==> src/rtl/pipelined_add_sub_pkg.sv <==
// rtl/pipelined_add_sub_pkg.sv - shared constants and elaboration helpers for pipelined_add_sub
//
// Package addsub_pkg
//   OP_ADD / OP_SUB : encoding of the sub control input
//   calc_stages()   : pipeline depth derived from operand width and chunk width
//   chunk_ok()      : legality of an (N, CHUNK) pair, checked at elaboration by the top
package addsub_pkg;

  localparam logic OP_ADD = 1'b0;
  localparam logic OP_SUB = 1'b1;

  // One ripple segment per pipeline stage, so depth is simply the chunk count.
  function automatic int calc_stages(input int n, input int chunk);
    if (chunk <= 0) begin
      return 1;
    end
    return n / chunk;
  endfunction

  // The carry chain has to split into whole segments; a partial top segment
  // would need its own stage shape and is not supported.
  function automatic bit chunk_ok(input int n, input int chunk);
    return (chunk > 0) && (n > 0) && (chunk <= n) && ((n % chunk) == 0);
  endfunction

endpackage

==> src/rtl/pipelined_add_sub_if.sv <==
// rtl/pipelined_add_sub_if.sv - operand/result handshake bundle for pipelined_add_sub
//
// Interface pipelined_add_sub_if #(N)
//   Upstream side   : in_valid, in_ready, a[N], b[N], sub
//   Downstream side : out_valid, out_ready, s[N], c_out, ovf, zero
// Modports
//   master : the agent that supplies operands and consumes results
//   slave  : the adder/subtractor itself
interface pipelined_add_sub_if #(
  parameter int N = 16
) ();

  logic         in_valid;
  logic         in_ready;
  logic [N-1:0] a;
  logic [N-1:0] b;
  logic         sub;

  logic         out_valid;
  logic         out_ready;
  logic [N-1:0] s;
  logic         c_out;
  logic         ovf;
  logic         zero;

  modport master (
    output in_valid, a, b, sub, out_ready,
    input  in_ready, out_valid, s, c_out, ovf, zero
  );

  modport slave (
    input  in_valid, a, b, sub, out_ready,
    output in_ready, out_valid, s, c_out, ovf, zero
  );

endinterface

==> src/rtl/pipelined_add_sub_chunk.sv <==
// rtl/pipelined_add_sub_chunk.sv - one W-bit ripple segment of the pipelined carry chain
//
// Module addsub_chunk #(W)
//   a_i[W], b_i[W] : operand slice (b already conditioned for subtraction)
//   c_i            : carry into the segment LSB
//   sum_o[W]       : segment sum
//   c_o            : carry out of the segment MSB
//   c_msb_o        : carry into the segment MSB (used for signed overflow on the top segment)
module addsub_chunk #(
  parameter int W = 4
) (
  input  logic [W-1:0] a_i,
  input  logic [W-1:0] b_i,
  input  logic         c_i,
  output logic [W-1:0] sum_o,
  output logic         c_o,
  output logic         c_msb_o
);

  logic [W:0] carry;

  always_comb begin
    carry    = '0;
    sum_o    = '0;
    carry[0] = c_i;
    for (int i = 0; i < W; i++) begin
      sum_o[i]   = a_i[i] ^ b_i[i] ^ carry[i];
      carry[i+1] = (a_i[i] & b_i[i]) | (carry[i] & (a_i[i] ^ b_i[i]));
    end
  end

  assign c_o     = carry[W];
  assign c_msb_o = carry[W-1];

endmodule

==> src/rtl/pipelined_add_sub.sv <==
// rtl/pipelined_add_sub.sv - carry-pipelined N-bit adder/subtractor with valid/ready handshake
//
// Module pipelined_add_sub #(N, CHUNK)
//   clk   : rising-edge clock
//   rst_n : asynchronous active-low reset, clears every valid bit and the result registers
//   bus   : pipelined_add_sub_if.slave carrying operands (a, b, sub, in_valid/in_ready)
//           and results (s, c_out, ovf, zero, out_valid/out_ready)
//
// The N-bit carry chain is cut into N/CHUNK ripple segments, one per stage.
// Stage k resolves bits [k*CHUNK +: CHUNK]; the still-unprocessed upper operand
// bits ride along with it and the already-resolved lower sum bits accumulate,
// so every stage register is exactly as wide as what remains to be carried.
// Latency equals the stage count; one global advance enable stalls all stages.
//
// Build option: define ADDSUB_SAT_EN to clamp s to the signed limit on overflow.
// Without it s wraps modulo 2^N and no clamp logic exists.
module pipelined_add_sub
  import addsub_pkg::*;
#(
  parameter int N     = 16,
  parameter int CHUNK = 4
) (
  input  logic                 clk,
  input  logic                 rst_n,
  pipelined_add_sub_if.slave   bus
);

  localparam int STAGES = calc_stages(N, CHUNK);

  if (!chunk_ok(N, CHUNK)) begin : g_bad_chunk
    $error("pipelined_add_sub: N must be a positive multiple of CHUNK");
  end

  // Whole pipeline moves together: it may advance whenever the output slot is
  // empty or being drained this cycle. Bubbles therefore travel but never collapse.
  logic adv;

  logic         out_v_q;
  logic [N-1:0] s_q;
  logic [N-1:0] s_d;
  logic         c_out_q;
  logic         ovf_q;
  logic         ovf_d;
  logic         zero_q;
  logic         zero_d;

  // Combinational result of the last segment, before the output register.
  logic [N-1:0] fin_s;
  logic         fin_c;
  logic         fin_cm;
  logic         fin_v;

  logic         sub_op;

  assign adv          = !out_v_q || bus.out_ready;
  assign bus.in_ready = adv;
  assign sub_op       = (bus.sub == OP_SUB);

  for (genvar k = 0; k < STAGES; k++) begin : g_stg
    localparam int REM_IN = N - k * CHUNK;     // operand bits not yet resolved
    localparam int DONE   = (k + 1) * CHUNK;   // sum bits resolved after this stage

    logic [REM_IN-1:0] a_in;
    logic [REM_IN-1:0] b_in;
    logic              c_in;
    logic              v_in;
    logic [DONE-1:0]   s_acc;
    logic [CHUNK-1:0]  sum;
    logic              cout;
    logic              cmsb;

    addsub_chunk #(
      .W (CHUNK)
    ) u_chunk (
      .a_i     (a_in[CHUNK-1:0]),
      .b_i     (b_in[CHUNK-1:0]),
      .c_i     (c_in),
      .sum_o   (sum),
      .c_o     (cout),
      .c_msb_o (cmsb)
    );

    if (k == 0) begin : g_head
      // Subtraction as A + ~B + 1: invert B and inject the +1 as carry-in.
      assign a_in  = bus.a;
      assign b_in  = bus.b ^ {N{sub_op}};
      assign c_in  = sub_op;
      assign v_in  = bus.in_valid;
      assign s_acc = sum;
    end else begin : g_body
      assign a_in  = g_stg[k-1].g_reg.a_q;
      assign b_in  = g_stg[k-1].g_reg.b_q;
      assign c_in  = g_stg[k-1].g_reg.c_q;
      assign v_in  = g_stg[k-1].g_reg.v_q;
      assign s_acc = {sum, g_stg[k-1].g_reg.s_q};
    end

    if (k < STAGES - 1) begin : g_reg
      localparam int REM = N - DONE;

      logic            v_q;
      logic [REM-1:0]  a_q;
      logic [REM-1:0]  b_q;
      logic [DONE-1:0] s_q;
      logic            c_q;

      always_ff @(posedge clk or negedge rst_n) begin
        if (!rst_n) begin
          v_q <= 1'b0;
          a_q <= '0;
          b_q <= '0;
          s_q <= '0;
          c_q <= 1'b0;
        end else if (adv) begin
          v_q <= v_in;
          a_q <= a_in[REM_IN-1:CHUNK];
          b_q <= b_in[REM_IN-1:CHUNK];
          s_q <= s_acc;
          c_q <= cout;
        end
      end
    end else begin : g_last
      assign fin_s  = s_acc;
      assign fin_c  = cout;
      assign fin_cm = cmsb;
      assign fin_v  = v_in;
    end
  end

  // Final stage: flags and optional clamp are folded in ahead of the output
  // register so they cost no extra cycle.
  always_comb begin
    ovf_d = fin_cm ^ fin_c;
    s_d   = fin_s;
`ifdef ADDSUB_SAT_EN
    // A wrapped result with MSB set can only come from two positive operands,
    // so it clamps high; a wrapped result with MSB clear clamps low.
    if (ovf_d) begin
      s_d = fin_s[N-1] ? {1'b0, {(N-1){1'b1}}} : {1'b1, {(N-1){1'b0}}};
    end
`endif
    zero_d = (s_d == '0);
  end

  always_ff @(posedge clk or negedge rst_n) begin
    if (!rst_n) begin
      out_v_q <= 1'b0;
      s_q     <= '0;
      c_out_q <= 1'b0;
      ovf_q   <= 1'b0;
      zero_q  <= 1'b0;
    end else if (adv) begin
      out_v_q <= fin_v;
      s_q     <= s_d;
      c_out_q <= fin_c;
      ovf_q   <= ovf_d;
      zero_q  <= zero_d;
    end
  end

  assign bus.out_valid = out_v_q;
  assign bus.s         = s_q;
  assign bus.c_out     = c_out_q;
  assign bus.ovf       = ovf_q;
  assign bus.zero      = zero_q;

endmodule
==> src/flat_wrapper.sv <==
// flat-port wrapper written by rule: the top's interface ports become plain ports
module pipelined_add_sub_flat import addsub_pkg::*;
#(
  parameter int N     = 16,
  parameter int CHUNK = 4
)
  (clk, rst_n, bus_in_valid, bus_a, bus_b, bus_sub, bus_out_ready, bus_in_ready, bus_out_valid, bus_s, bus_c_out, bus_ovf, bus_zero);
  pipelined_add_sub_if #(.N(N)) bus_i ();
  input  logic clk;
  input  logic rst_n;
  input wire logic [$bits(bus_i.in_valid)-1:0] bus_in_valid;
  input wire logic [$bits(bus_i.a)-1:0] bus_a;
  input wire logic [$bits(bus_i.b)-1:0] bus_b;
  input wire logic [$bits(bus_i.sub)-1:0] bus_sub;
  input wire logic [$bits(bus_i.out_ready)-1:0] bus_out_ready;
  output wire logic [$bits(bus_i.in_ready)-1:0] bus_in_ready;
  output wire logic [$bits(bus_i.out_valid)-1:0] bus_out_valid;
  output wire logic [$bits(bus_i.s)-1:0] bus_s;
  output wire logic [$bits(bus_i.c_out)-1:0] bus_c_out;
  output wire logic [$bits(bus_i.ovf)-1:0] bus_ovf;
  output wire logic [$bits(bus_i.zero)-1:0] bus_zero;
  assign bus_i.in_valid = bus_in_valid;
  assign bus_i.a = bus_a;
  assign bus_i.b = bus_b;
  assign bus_i.sub = bus_sub;
  assign bus_i.out_ready = bus_out_ready;
  assign bus_in_ready = bus_i.in_ready;
  assign bus_out_valid = bus_i.out_valid;
  assign bus_s = bus_i.s;
  assign bus_c_out = bus_i.c_out;
  assign bus_ovf = bus_i.ovf;
  assign bus_zero = bus_i.zero;
  pipelined_add_sub #(.N(N), .CHUNK(CHUNK)) u_core (.clk(clk), .rst_n(rst_n), .bus(bus_i));
endmodule
==> config.mk <==
export PLATFORM = asap7
export DESIGN_NAME = pipelined_add_sub_flat
export DESIGN_NICKNAME = d
export VERILOG_FILES = /design/src/rtl/pipelined_add_sub_pkg.sv /design/src/rtl/pipelined_add_sub_if.sv /design/src/rtl/pipelined_add_sub_chunk.sv /design/src/rtl/pipelined_add_sub.sv /design/src/flat_wrapper.sv
export SDC_FILE = /design/constraint.sdc
export NUM_CORES = 1
export LEC_CHECK = 0
export BUFFER_PORTS_ARGS = -buffer_cell BUFx4_ASAP7_75t_R
export CAP_MARGIN = 20
export CORE_MARGIN = 1
export CORE_UTILIZATION = 35
export CORNER = BC
export CTS_CLUSTER_SIZE = 40
export DETAILED_ROUTE_END_ITERATION = 16
export GPL_ROUTABILITY_DRIVEN = 1
export PLACE_DENSITY = 0.55
export SLEW_MARGIN = 30
export SYNTH_ARGS = -nofsm -noshare
export SYNTH_HDL_FRONTEND = slang
export SYNTH_SLANG_ARGS = --single-unit
==> constraint.sdc <==
# times in ps, capacitances in fF
create_clock -name clk -period 570 [get_ports clk]
set_clock_uncertainty 5 [all_clocks]
set_input_delay 57 -clock clk [delete_from_list [all_inputs] [get_ports clk]]
set_output_delay 57 -clock clk [all_outputs]
set_load 2 [all_outputs]
# Yosys cells after proc, flatten, opt, wreduce, memory -nomap -nowiden
# Index checks and enable logic that the tools add are counted.
totals:
  elab_cells: 105
  ff_bits: 98
  inputBits: 37
  out_inout_bits: 21
classes:
  n_bitwise: 82
  n_reduce_logical: 3
ops:
  columns: ["operator", "count"]
  rows:
  - ["$xor 1x1->1", 33]
  - ["$and 1x1->1", 32]
  - ["$logic_not 16->1", 1]
  - ["$or 1x1->1", 16]
  - ["$xor 16x16->16", 1]
  - ["$logic_not 1->1", 1]
  - ["$logic_or 1x1->1", 1]

# Logic depth before layout (Yosys ltp)
# Gate-level depths: netlist of the first run.
logic_depth:
  depth_word: 10
  depth_mapped: 10
  ltp_nobuf: 10

# By module
# Synthesis of the first run repeated with hierarchy kept, for this count alone.
hier_totals:
  hier_cells: 434
  area_unflattened_um2: 69.226
by_module_without_submodules:
  columns: ["module", "area_each_um2", "cells_each", "seq_area_each_um2", "instances"]
  rows:
  - ["pipelined_add_sub", 63.627, 386, 37.150, 1]
  - ["addsub_chunk", 1.400, 12, 0.000, 4]

# Worst setup path after synthesis of the first run
# Ideal clock, no wire load.
synth_timing:
  path_kind: "register to register"
  startpoint: "register u_core.g_stg[2].g_reg.a_q[0]"
  endpoint: "register u_core.zero_q, in the netlist u_core.bus.zero"
  stages_incl_launch_ff: 11
  required_time_ps: 550.1
  setup_time_ps: 14.9
  slack_ps: 329.2
  arrival_ps: 220.9
  period_less_slack_ps: 240.8
  n_path_buf: 0
  cell_sequence: "DFFASRHQNx1 > INVx1 > FAx1 > INVx1 > FAx1 > FAx1 > INVx1 > FAx1 > INVx1 > AND3x1 > AO32x1"
synth_via:
  elab_chain_len: 9
  elab_cells_between_ends: 13
  classes_between: "bitwise (12); reduce/logical (1)"
synth_rtl:
  columns: ["item", "line", "rtl"]
  rows:
  - ["from (decl)", "pipelined_add_sub.sv:102", "logic [REM-1:0] a_q;"]
  - ["from (signal assigned)", "pipelined_add_sub.sv:116", "a_q <= a_in[REM_IN-1:CHUNK];"]
  - ["$xor 1x1->1", "pipelined_add_sub_chunk.sv:28", "carry[i+1] = (a_i[i] & b_i[i]) | (carry[i] & (a_i[i] ^ b_i[i]));"]
  - ["$and 1x1->1", "pipelined_add_sub_chunk.sv:28", null]
  - ["$or 1x1->1 *", "pipelined_add_sub_chunk.sv:28", null]
  - ["$and 1x1->1 *", "pipelined_add_sub_chunk.sv:28", null]
  - ["$or 1x1->1 *", "pipelined_add_sub_chunk.sv:28", null]
  - ["$and 1x1->1 *", "pipelined_add_sub_chunk.sv:28", null]
  - ["$or 1x1->1 *", "pipelined_add_sub_chunk.sv:28", null]
  - ["$xor 1x1->1 *", "pipelined_add_sub_chunk.sv:27", "sum_o[i] = a_i[i] ^ b_i[i] ^ carry[i];"]
  - ["named net u_core.g_stg[3].sum[3]", "pipelined_add_sub.sv:68", "logic [CHUNK-1:0] sum;"]
  - ["$logic_not 16->1 *", "pipelined_add_sub.sv:142", "zero_d = (s_d == '0);"]
  - ["to (signal assigned)", "pipelined_add_sub.sv:157", "zero_q <= zero_d;"]
  - ["to (decl)", "pipelined_add_sub.sv:44", "logic zero_q;"]
# The timed path passes the listed nets; every way through them passes the cells marked *.
# A chain may end at the register's enable or synchronous reset.

# Worst setup path after layout of the first run
layout_timing:
  startpoint: "register u_core.out_v_q, in the netlist u_core.bus.out_valid"
  endpoint: "register u_core.g_stg[0].g_reg.b_q[0]"
layout_via:
  elab_chain_len: 2
layout_rtl:
  columns: ["item", "line", "rtl"]
  rows:
  - ["from (decl)", "pipelined_add_sub.sv:38", "logic out_v_q;"]
  - ["from (signal assigned)", "pipelined_add_sub.sv:153", "out_v_q <= fin_v;"]
  - ["$logic_not 1->1", "pipelined_add_sub.sv:55", "assign adv = !out_v_q || bus.out_ready;"]
  - ["$logic_or 1x1->1", "pipelined_add_sub.sv:55", null]
  - ["to (signal assigned)", "pipelined_add_sub.sv:117", "b_q <= b_in[REM_IN-1:CHUNK];"]
  - ["to (decl)", "pipelined_add_sub.sv:103", "logic [REM-1:0] b_q;"]
# Every way passes these cells.

==> flow_summary.json, run 1 <==
{
  "timing_worst_setup_path_type": "reg2reg",
  "critical_path.max_stage_delay_ps": 59,
  "setup_tns_ps": 0,
  "crit_arrival_ps": 374,
  "synth.largest_area_cell": "DFFASRHQNx1_ASAP7_75t_R",
  "vias_per_cell": 5.59,
  "num-fill-cells": 998,
  "grt_start_max_net_pins": 99,
  "worst_setup_hold_path_clk_slew_ps": 21,
  "synthesis.area_um2": 67.4,
  "number_of_buffers_added_by_the_clock_tree_synthesis_step": 9,
  "setup_repair_after_global_routing_missed_its_margin": "false",
  "post_route_standard_cell_area_excluding_fillers_um2": 80.1,
  "postSynthRegisterBits": 98,
  "wirelength_um": 1050,
  "fin_nets": 609,
  "post_dp_cell_area_um2": 78.1,
  "antenna_left": 0,
  "floorplan.io_pins": 58,
  "worst_slew_margin_rel": 0.403,
  "first_global_vias": 3741,
  "area_used_by_sequential_logic_in_the_layout_um2": 37.1,
  "cts_hold_repair.buffers": 0,
  "postCtsResizedCells": 0,
  "num_antenna_cells": 0,
  "globalRouteTotalUtil": 0.0551,
  "clock_path_buffers": 2,
  "most_common_cell_in_the_netlist": "DFFASRHQNx1_ASAP7_75t_R",
  "maxClockFrequency_ghz": 2.99,
  "multiInputGateArea_um2": 25.1,
  "synthTopCellsByCount": "DFFASRHQNx1_ASAP7_75t_R (98), INVx1_ASAP7_75t_R (56), AND2x2_ASAP7_75t_R (48)",
  "finalWeightedCongestion": 0.525,
  "first_pass_iters": 3,
  "cts_root_buf": "BUFx4_ASAP7_75t_R",
  "design.core.area_um2": 190,
  "dr_total_vias": 3714,
  "run_status": "finished clean",
  "power.leakage_nw": 37.4,
  "hold_wc_path_type": "in2reg",
  "synth-seq-area-share": 0.551,
  "die_width_um": 15.9,
  "post-cts-setup-buffers": 0,
  "grt_first_pass_wirelength_um": 1780,
  "report.final.hold_viol_count": 0,
  "drt-initial-drc-count": 88,
  "slew_viol_final": 0,
  "initial_standard_cell_utilization_of_the_core": 0.354,
  "drcViolationCount": 0,
  "timing.critical_path.required_ps": 609,
  "setup-violations-final": 0,
  "post_drt_wl_per_cell_um": 1.58,
  "die_area_um2": 252,
  "synth-warning-count": 1,
  "cts_htree_levels": 3,
  "detailedPlacementHpwl_um": 718,
  "post_synthesis_cell_count": 412,
  "overflow": 0,
  "ys_top_cells_by_area": "DFFASRHQNx1_ASAP7_75t_R (55%), AND2x2_ASAP7_75t_R (6.2%), AOI21x1_ASAP7_75t_R (6.2%), FAx1_ASAP7_75t_R (4.5%), OA21x2_ASAP7_75t_R (4.5%)",
  "worstPathMaxFanout": 62,
  "cts_tree": "done",
  "timing.critical_path.to_type": "flop",
  "area_growth_syn_to_layout_pct": 18.9,
  "yosys.area.top_type_share": 0.551,
  "final_min_period_over_clock_period": 0.588,
  "power.ir.vdd_worst_mv": 2.86,
  "drv.max_cap_violation_count": 0,
  "postSynth.asyncResetShare": 1.00,
  "postSynthAreaPerCell_um2": 0.164,
  "dieHeight_um": 15.9,
  "placementRows": 51,
  "port-buffer-count": 57,
  "finalWorstPathRequiredPeriod_ps": 335,
  "power.density_cell_area_nw_per_um2": 14500,
  "dominantRegCellSynth": "DFFASRHQNx1_ASAP7_75t_R",
  "tightest_slew_ps": 191,
  "drive_gt1_frac": 0.304,
  "synth_cell_types": 24,
  "worst_skew_pair_latency_ps": 49,
  "crit_path_cell_trace": "NOR2x2 > INVx4 > BUFx6f > AND2x2 > AO21x1",
  "cts_num_sinks": 98,
  "start_kind": "flop",
  "crit_path_top_delay_cell": "INVx4_ASAP7_75t_R"
}
-- report_power, final --
group	leakage, nW	switching, W	total [W]	internal [W]
Sequential	11.7	0.0000722	0.000495	0.000423
Combinational	24.0	0.000249	0.000494	0.000245
Clock	1.69	0.0000820	0.000171	0.0000893
Total	37.4	0.000403	0.00116	0.000757
-- through the flow --
step                      worst slack [ps]  std cells  total power [W]   util  hold WS (ps)
final                                  235        664          0.00116  0.421          18.8
after global routing                   219        664          0.00121  0.421          15.4
after CTS                              230        664          0.00117  0.421          17.3
after detailed placement               256        648          0.00100  0.410          33.4
after global placement                 255        648          0.00100  0.410          33.0
after floorplan                        329        509         0.000915      -          30.5
-- registers in the layout, indices dropped and copies added, names as in the netlist --
register                cells
u_core.fin_v                1
u_core.g_stg.g_reg.v_q      2
u_core.bus.out_valid        1
u_core.g_stg.g_reg.c_q      3
u_core.bus.s               16
u_core.bus.zero             1
u_core.bus.ovf              1
u_core.g_stg.g_reg.b_q     24
u_core.bus.c_out            1
u_core.g_stg.g_reg.s_q     24
u_core.g_stg.g_reg.a_q     24
-- path summary, 6_finish.rpt --
check	start	end	slack [ps]	cells past startpoint
setup / recovery	u_core.bus.out_valid$_DFFE_PN0P_	u_core.g_stg[0].g_reg.b_q[0]$_DFFE_PN0P_	235	5
hold / removal	bus_a[9]	u_core.g_stg[0].g_reg.a_q[5]$_DFFE_PN0P_	19	2
setup reg to reg	u_core.bus.out_valid$_DFFE_PN0P_	u_core.g_stg[0].g_reg.b_q[0]$_DFFE_PN0P_	235	5
hold reg to reg	u_core.fin_v$_DFFE_PN0P_	u_core.bus.out_valid$_DFFE_PN0P_	31	1
max in group asynchronous	rst_n	u_core.g_stg[1].g_reg.a_q[7]$_DFFE_PN0P_	481	1
min in group asynchronous	rst_n	u_core.bus.s[4]$_DFFE_PN0P_	38	1
-- cell type report --
class / instances / area share
inverters: 57 / 0.0317
multi-input cells: 234 / 0.313
flip-flops and latches: 98 / 0.464
tie cells: 98 / 0.0535
clock buffers: 16 / 0.0257
repair buffers: 59 / 0.0755
well taps: 102 / 0.0371
-- cells by family (layout without fill, tap and decap cells) --
family	Yosys count	in the layout	share of synthesized area
simple gates	103	103	0.136
compound gates	100	100	0.153
flops	98	98	0.551
buf+inv	79	132	0.0761
xor+xnor	16	16	0.0381
fa+ha+maj	15	15	0.0454
other cells	1	98	0.000649
-- worst max-delay path: cells and delay by family, from the launching register on --
kind / cells / cell delay [ps]
compound gates: 1 / 16
buf+inv: 2 / 96
flops: 1 / 54
simple gates: 2 / 100
-- cells in the final DEF, fill, tap and decap left out, drive strengths merged --
cell type	Yosys	routed
AND2	48	48
AND3	1	1
AND4	1	1
AND5	2	2
AO21	32	32
AO221	1	1
AO32	1	1
AOI21	36	36
BUF	22	75
DFFASRHQN	98	98
FA	15	15
INV	57	57
NAND2	29	29
NOR2	22	22
OA21	30	30
TIEHI	1	98
XNOR2	2	2
XOR2	14	14
-- layer usage --
metal / global-route usage / part of all wire / wire [um]
M7: 0 / 0 / 0
M6: 0 / 0 / 0
M5: 0.0250 / 0.049 / 51
M4: 0.0160 / 0.057 / 60
M3: 0.0998 / 0.45 / 476
M2: 0.133 / 0.44 / 459
No activity file was read; power rests on OpenSTA's default activity.
==> run 2: changes to the inputs <==
--- a/config.mk
+++ b/config.mk
@@ -13,7 +13,7 @@
 export CTS_CLUSTER_SIZE = 40
 export DETAILED_ROUTE_END_ITERATION = 16
 export GPL_ROUTABILITY_DRIVEN = 1
-export PLACE_DENSITY = 0.55
+export PLACE_DENSITY = 0.57
 export SLEW_MARGIN = 30
 export SYNTH_ARGS = -nofsm -noshare
 export SYNTH_HDL_FRONTEND = slang
==> constraint.sdc (replaced) <==
# times in ps, capacitances in fF
create_clock -name clk -period 300 [get_ports clk]
set_clock_uncertainty 5 [all_clocks]
set_input_delay 30 -clock clk [delete_from_list [all_inputs] [get_ports clk]]
set_output_delay 30 -clock clk [all_outputs]
set_load 2 [all_outputs]
==> run 2 against run 1 <==
Compared with the run above: maximum frequency rose by 30%; global-route usage up 0.078 points; clock power rose by 73%; cell count increased by 2.7%.
==> flow_summary.json, run 2 (synthesis gave the netlist of run 1 again) <==
{
  "globalRouteTotalUtil": 0.0559,
  "critical_path.max_stage_delay_ps": 42,
  "start_kind": "flop",
  "detailedPlacementHpwl_um": 740,
  "power.leakage_nw": 38.2,
  "cts_tree": "done",
  "area_growth_syn_to_layout_pct": 20.8,
  "drive_gt1_frac": 0.326,
  "clock_path_buffers": 2,
  "first_pass_iters": 3,
  "floorplan.io_pins": 58,
  "final_min_period_over_clock_period": 0.859,
  "num_antenna_cells": 0,
  "crit_path_cell_trace": "INVx1 > FAx1 > INVx1 > FAx1 > FAx1 > INVx1 > FAx1 > INVx1 > AND3x1 > AO32x1",
  "tightest_slew_ps": 191,
  "timing.critical_path.required_ps": 330,
  "power.ir.vdd_worst_mv": 4.85,
  "initial_standard_cell_utilization_of_the_core": 0.354,
  "finalWeightedCongestion": 0.532,
  "worst_hold_path_stage_count": 3,
  "r2r_cells": 10,
  "cts_htree_levels": 3,
  "drt-initial-drc-count": 163,
  "fin_nets": 627,
  "drcViolationCount": 0,
  "grt_start_max_net_pins": 99,
  "timing_worst_setup_path_type": "reg2reg",
  "crit_arrival_ps": 288,
  "worstPathMaxFanout": 2,
  "worst-r2r-setup-slack_ps": 42,
  "area_used_by_sequential_logic_in_the_layout_um2": 37.1,
  "slew_viol_final": 0,
  "hold_path_end": "u_core.g_stg[0].g_reg.s_q[2]$_DFFE_PN0P_",
  "design.core.area_um2": 190,
  "die_width_um": 15.9,
  "finalWorstPathRequiredPeriod_ps": 258,
  "post-route-worst-setup-slack_ps": 42.4,
  "share_seq_of_total_power": 0.432,
  "first_global_vias": 3827,
  "post_drt_wl_per_cell_um": 1.55,
  "reg2reg_from": "u_core.g_stg[2].g_reg.a_q[0]$_DFFE_PN0P_",
  "antenna_left": 0,
  "power.share.clock": 0.135,
  "path_buf_inv": 4,
  "grt_first_pass_wirelength_um": 1790,
  "post-cts-setup-buffers": 0,
  "wirelength_um": 1060,
  "report.final.hold_viol_count": 0,
  "placementRows": 51,
  "pre_cts_slack_ps": 45.5,
  "crit_path_top_delay_cell": "FAx1_ASAP7_75t_R",
  "worst_slew_margin_rel": 0.402,
  "worst_skew_pair_latency_ps": 49,
  "most_used_cells_in_the_layout_excluding_fill_and_tap_cells": "DFFASRHQNx1_ASAP7_75t_R (98), TIEHIx1_ASAP7_75t_R (98), BUFx4_ASAP7_75t_R (66), INVx1_ASAP7_75t_R (56), AND2x2_ASAP7_75t_R (48)",
  "number_of_buffers_added_by_the_clock_tree_synthesis_step": 9,
  "terminus_of_the_critical_flop_to_flop_path": "u_core.bus.zero$_DFFE_PN0P_",
  "num-fill-cells": 959,
  "hold_wc_path_type": "in2reg",
  "power.density_cell_area_nw_per_um2": 26800,
  "power_switching_share": 0.353,
  "setup_tns_ps": 0,
  "worst_setup_hold_path_clk_slew_ps": 20,
  "vias_per_cell": 5.66,
  "cts_num_sinks": 98,
  "hold_start": "bus_a[2]",
  "drv.max_cap_violation_count": 0,
  "share_comb_of_total_power": 0.433,
  "cell_internal_pwr_w": 0.00141,
  "p_sw_w": 0.000769,
  "run_status": "finished clean",
  "overflow": 0,
  "port-buffer-count": 57,
  "die_area_um2": 252,
  "maxClockFrequency_ghz": 3.88,
  "dr_total_vias": 3861,
  "setup_repair_after_global_routing_missed_its_margin": "false",
  "cts_root_buf": "BUFx4_ASAP7_75t_R",
  "largest_registers": "u_core.g_stg.g_reg.a_q (24), u_core.g_stg.g_reg.b_q (24), u_core.g_stg.g_reg.s_q (24)",
  "dieHeight_um": 15.9,
  "multiInputGateArea_um2": 25.1,
  "timing.critical_path.to_type": "flop",
  "critical-path-top-delay-family": "adder cells",
  "setup-violations-final": 0
}
[run 2: metal layers]
| metal | GRT usage | vias up | wire length [um] |
|---|---|---|---|
| M7 | 0 | - | 0 |
| M5 | 0.0250 | 0 | 48 |
| M3 | 0.104 | 149 | 496 |
| M1 | - | 1470 | - |
| M6 | 0 | 0 | 0 |
| M2 | 0.133 | 2201 | 449 |
| M4 | 0.0158 | 41 | 65 |
[run 2: how the worst max path moves through the flow]
stage / start / endpoint / slack (ps) / depth (start not counted)
finish: u_core.g_stg[2].g_reg.a_q[0]$_DFFE_PN0P_ / u_core.bus.zero$_DFFE_PN0P_ / 42 / 10
CTS: u_core.g_stg[2].g_reg.a_q[0]$_DFFE_PN0P_ / u_core.bus.zero$_DFFE_PN0P_ / 42 / 10
global route: u_core.g_stg[2].g_reg.a_q[0]$_DFFE_PN0P_ / u_core.bus.zero$_DFFE_PN0P_ / 29 / 10
global placement: u_core.g_stg[2].g_reg.a_q[0]$_DFFE_PN0P_ / u_core.bus.zero$_DFFE_PN0P_ / 53 / 10
floorplan: u_core.g_stg[2].g_reg.a_q[0]$_DFFE_PN0P_ / u_core.bus.zero$_DFFE_PN0P_ / 59 / 10
detailed placement: u_core.g_stg[2].g_reg.a_q[0]$_DFFE_PN0P_ / u_core.bus.zero$_DFFE_PN0P_ / 45 / 10
[run 2: per-stage QoR]
step | area (um2) | utilization | instances | total power, W | hold slack (ps)
2_1_floorplan | 71.7 | - | 509 | 0.00174 | 8.10
3_3_place_gp | 78.5 | 0.413 | 651 | 0.00190 | 32.0
3_5_place_dp | 78.5 | 0.413 | 651 | 0.00191 | 31.7
4_1_cts | 81.3 | 0.427 | 681 | 0.00220 | 1.53
5_1_grt | 81.4 | 0.428 | 682 | 0.00227 | 0.431
6_report | 81.4 | 0.428 | 682 | 0.00218 | 2.73
[run 2: cell type report]
class                   instances  area share
clock inverters                 1    0.000895
inverters                      57      0.0312
repair buffers                 77      0.0931
tie cells                      98      0.0527
multi-input cells             234       0.308
well taps                     102      0.0365
flip-flops and latches         98       0.456
clock buffers                  15      0.0211
[run 2: power groups by stage]
stage,logic [W],registers (W),clock network (W)
finish,0.000944,0.000941,0.000295
global route,0.00100,0.000955,0.000317
CTS,0.000956,0.000943,0.000302
detailed placement,0.000949,0.000959,0
global placement,0.000941,0.000958,0
floorplan,0.000799,0.000940,0
[run 2: worst register-to-register path: cells and delay by family, from the launching register on]
family / cells / stage delay (ps)
adder cells (fa/ha/maj): 4 / 107
buffers and inverters: 4 / 56
flip-flops: 1 / 41
AND/OR/NAND/NOR: 1 / 18
AO/OA/AOI/OAI: 1 / 18
[run 2: what timing repair did]
| action | 4_1_cts | 5_1_grt |
|---|---|---|
| hold buffers | 14 | 1 |
| setup endpoints to repair | 0 | 0 |
| hold endpoints to repair | 14 | 1 |
| gates resized for setup | 0 | 0 |
==> run 3: changes to the inputs <==
--- a/config.mk
+++ b/config.mk
@@ -5,6 +5,7 @@
 export SDC_FILE = /design/constraint.sdc
 export NUM_CORES = 1
 export LEC_CHECK = 0
+export ABC_AREA = 1
 export BUFFER_PORTS_ARGS = -buffer_cell BUFx4_ASAP7_75t_R
 export CAP_MARGIN = 20
 export CORE_MARGIN = 1
==> run 3 against run 2 <==
Compared with the run above: synthesized cell count up 4.9%; via count fell by 0.96%; core utilization is 0.16 points lower; design area is essentially flat; clock power up 3%.
==> flow_summary.json, run 3 <==
{
  "most_used_cells_in_the_layout_excluding_fill_and_tap_cells": "DFFASRHQNx1_ASAP7_75t_R (98), TIEHIx1_ASAP7_75t_R (98), AO21x1_ASAP7_75t_R (79), NOR2x1_ASAP7_75t_R (70), INVx1_ASAP7_75t_R (69)",
  "worstPathMaxFanout": 2,
  "most_common_cell_in_the_netlist": "DFFASRHQNx1_ASAP7_75t_R",
  "postSynth.asyncResetShare": 1.00,
  "placementRows": 51,
  "start_kind": "flop",
  "cts_root_buf": "BUFx4_ASAP7_75t_R",
  "maxClockFrequency_ghz": 4.01,
  "tightest_slew_ps": 189,
  "postSynthAreaPerCell_um2": 0.157,
  "path_buf_inv": 3,
  "postCtsResizedCells": 0,
  "cts_htree_levels": 3,
  "grt_use_m4": 0.0203,
  "hold_wc_path_type": "in2reg",
  "post_drt_wl_per_cell_um": 1.47,
  "critical-path-top-cell-by-count": "FAx1_ASAP7_75t_R",
  "critical-path-top-delay-family": "adder cells",
  "final_min_period_over_clock_period": 0.831,
  "r2r_cells": 10,
  "setup_repair_after_global_routing_missed_its_margin": "false",
  "timing_worst_setup_path_type": "reg2reg",
  "setup_tns_ps": 0,
  "cts_tree": "done",
  "cts_hold_repair.buffers": 13,
  "synth-warning-count": 1,
  "terminus_of_the_critical_flop_to_flop_path": "u_core.bus.zero$_DFFE_PN0P_",
  "worst_slew_margin_rel": 0.408,
  "m2_usage": 0.132,
  "initial_standard_cell_utilization_of_the_core": 0.354,
  "reg2reg_from": "u_core.g_stg[2].g_reg.a_q[0]$_DFFE_PN0P_",
  "crit_arrival_ps": 282,
  "drive_gt1_frac": 0.233,
  "worst-r2r-setup-slack_ps": 51,
  "drv.max_cap_violation_count": 0,
  "critical_path.max_stage_delay_ps": 49,
  "post-cts-setup-buffers": 0,
  "yosys.area.top_type_share": 0.549,
  "power.leakage_nw": 35.8,
  "route.layer.m2.wl_um": 433,
  "wl_m3_um": 459,
  "layout.core_utilization": 0.426,
  "synthTopCellsByCount": "DFFASRHQNx1_ASAP7_75t_R (98), AO21x1_ASAP7_75t_R (79), NOR2x1_ASAP7_75t_R (70)",
  "post_synthesis_cell_count": 432,
  "run_status": "finished clean",
  "dieHeight_um": 15.9,
  "first_pass_iters": 4,
  "critical_path_start": "u_core.g_stg[2].g_reg.a_q[0]$_DFFE_PN0P_",
  "worst_setup_hold_path_clk_slew_ps": 21,
  "synth_cell_types": 22,
  "clock_path_buffers": 2,
  "finish.cell_count_without_fillers": 699,
  "num_antenna_cells": 0,
  "crit_path_top_delay_cell": "FAx1_ASAP7_75t_R",
  "floorplan.io_pins": 58,
  "detailedPlacementHpwl_um": 710,
  "top_usage_layer": "M2",
  "post_route_standard_cell_area_excluding_fillers_um2": 81.4,
  "drcViolationCount": 0,
  "area_growth_syn_to_layout_pct": 20.3,
  "dr_total_vias": 3824,
  "finalWeightedCongestion": 0.513,
  "timing.critical_path.required_ps": 333,
  "post_dp_cell_area_um2": 78.5,
  "antenna_left": 0,
  "worst_skew_pair_latency_ps": 49,
  "globalRouteTotalUtil": 0.0540,
  "power.density_cell_area_nw_per_um2": 26600,
  "synthesis.area_um2": 67.7,
  "routed-wl-m4_um": 91,
  "largest_registers": "u_core.g_stg.g_reg.a_q (24), u_core.g_stg.g_reg.b_q (24), u_core.g_stg.g_reg.s_q (24)",
  "dp_cells": 669,
  "die_width_um": 15.9,
  "setup-violations-final": 0,
  "endpoint": "u_core.bus.zero$_DFFE_PN0P_",
  "crit_path_cell_trace": "INVx1 > FAx1 > INVx1 > FAx1 > FAx1 > INVx1 > FAx1 > NOR3x1 > NAND3x1 > OAI21x1",
  "worst-path-stages": 10,
  "fin_nets": 644,
  "synth.largest_area_cell": "DFFASRHQNx1_ASAP7_75t_R",
  "first_global_vias": 3591,
  "number_of_buffers_added_by_the_clock_tree_synthesis_step": 9,
  "design.core.area_um2": 191,
  "die_area_um2": 253,
  "drt-initial-drc-count": 172,
  "grt_first_pass_wirelength_um": 1750,
  "report.final.hold_viol_count": 0,
  "vias_per_cell": 5.47,
  "ys_top_cells_by_area": "DFFASRHQNx1_ASAP7_75t_R (55%), AO21x1_ASAP7_75t_R (10%), NOR2x1_ASAP7_75t_R (9.0%), FAx1_ASAP7_75t_R (4.5%), INVx1_ASAP7_75t_R (4.5%)",
  "grt_util_m3": 0.0952,
  "port-buffer-count": 57,
  "fin_worst_hold_slack_ps": 2.20,
  "overflow": 0,
  "postSynthRegisterBits": 98,
  "finalWorstPathRequiredPeriod_ps": 249,
  "synth-seq-area-share": 0.549,
  "cts_num_sinks": 98,
  "dominantRegCellSynth": "DFFASRHQNx1_ASAP7_75t_R",
  "grt_start_max_net_pins": 111,
  "power.ir.vdd_worst_mv": 5.30,
  "timing.critical_path.to_type": "flop",
  "wirelength_um": 1030,
  "slew_viol_final": 0
}
-- run 3: cell types whose count changed after synthesis, sizes merged, moves of 2 or more --
cell	change
NAND2	-22
OAI21	+2
AND2	-21
AOI21	-20
NOR2	+49
OA21	-30
AO21	+50
INV	+13
AND5	-2
-- run 3: report_power, final --
part / internal [W] / switching (W) / total, W / leakage, nW
clock network: 0.000141 / 0.000162 / 0.000304 / 1.50
logic: 0.000457 / 0.000497 / 0.000954 / 22.9
registers: 0.000781 / 0.000128 / 0.000909 / 11.4
total: 0.00138 / 0.000788 / 0.00217 / 35.8
-- run 3: cells by family after synthesis --
| kind of cell | count (synthesis) | share of synthesized area |
|---|---|---|
| adder cells (fa/ha/maj) | 15 | 0.0452 |
| AND/OR/NAND/NOR | 109 | 0.144 |
| other | 1 | 0.000646 |
| XOR/XNOR | 16 | 0.0379 |
| AO/OA/AOI/OAI | 100 | 0.138 |
| buffers and inverters | 93 | 0.0857 |
| flip-flops | 98 | 0.549 |
-- run 3: tightest hold or removal path: cells and delay by family --
kind	cells	cell delay (ps)
adder cells (fa/ha/maj)	1	14
buffers and inverters	1	17
AO/OA/AOI/OAI	1	9
-- run 3: stage by stage --
stage	setup slack, ps	total power (W)
floorplan	61.2	0.00173
global placement	55.4	0.00188
detailed placement	50.5	0.00189
CTS	49.1	0.00219
global route	40.0	0.00226
finish	50.6	0.00217
-- run 3: layout make-up --
type | count | area (um2)
multi-input cells | 240 | 24.7
clock inverters | 3 | 0.233
tie cells | 98 | 4.29
flip-flops and latches | 98 | 37.1
inverters | 70 | 3.08
repair buffers | 75 | 7.36
well taps | 102 | 2.97
fillers | 979 | 110
clock buffers | 13 | 1.63
-- run 3: how the worst min path moves through the flow --
| stage | start | to | slack, ps | cells after the start |
|---|---|---|---|---|
| 2_1_floorplan | rst_n | u_core.bus.c_out$_DFFE_PN0P_ | 8 | 0 |
| 6_report | bus_a[2] | u_core.g_stg[0].g_reg.s_q[2]$_DFFE_PN0P_ | 2 | 3 |
| 5_1_grt | bus_in_valid | u_core.g_stg[0].g_reg.v_q$_DFFE_PN0P_ | 0.2 | 3 |
| 3_3_place_gp | u_core.fin_v$_DFFE_PN0P_ | u_core.bus.out_valid$_DFFE_PN0P_ | 32 | 1 |
| 3_5_place_dp | u_core.fin_v$_DFFE_PN0P_ | u_core.bus.out_valid$_DFFE_PN0P_ | 31 | 1 |
| 4_1_cts | bus_a[2] | u_core.g_stg[0].g_reg.s_q[2]$_DFFE_PN0P_ | 0.7 | 3 |
-- run 3: routing by layer --
metal  share of wire  up-vias
M4             0.089       37
M6                 0        0
M1                 -     1503
M5             0.039        0
M2              0.42     2112
M3              0.45      172
M7                 0        -
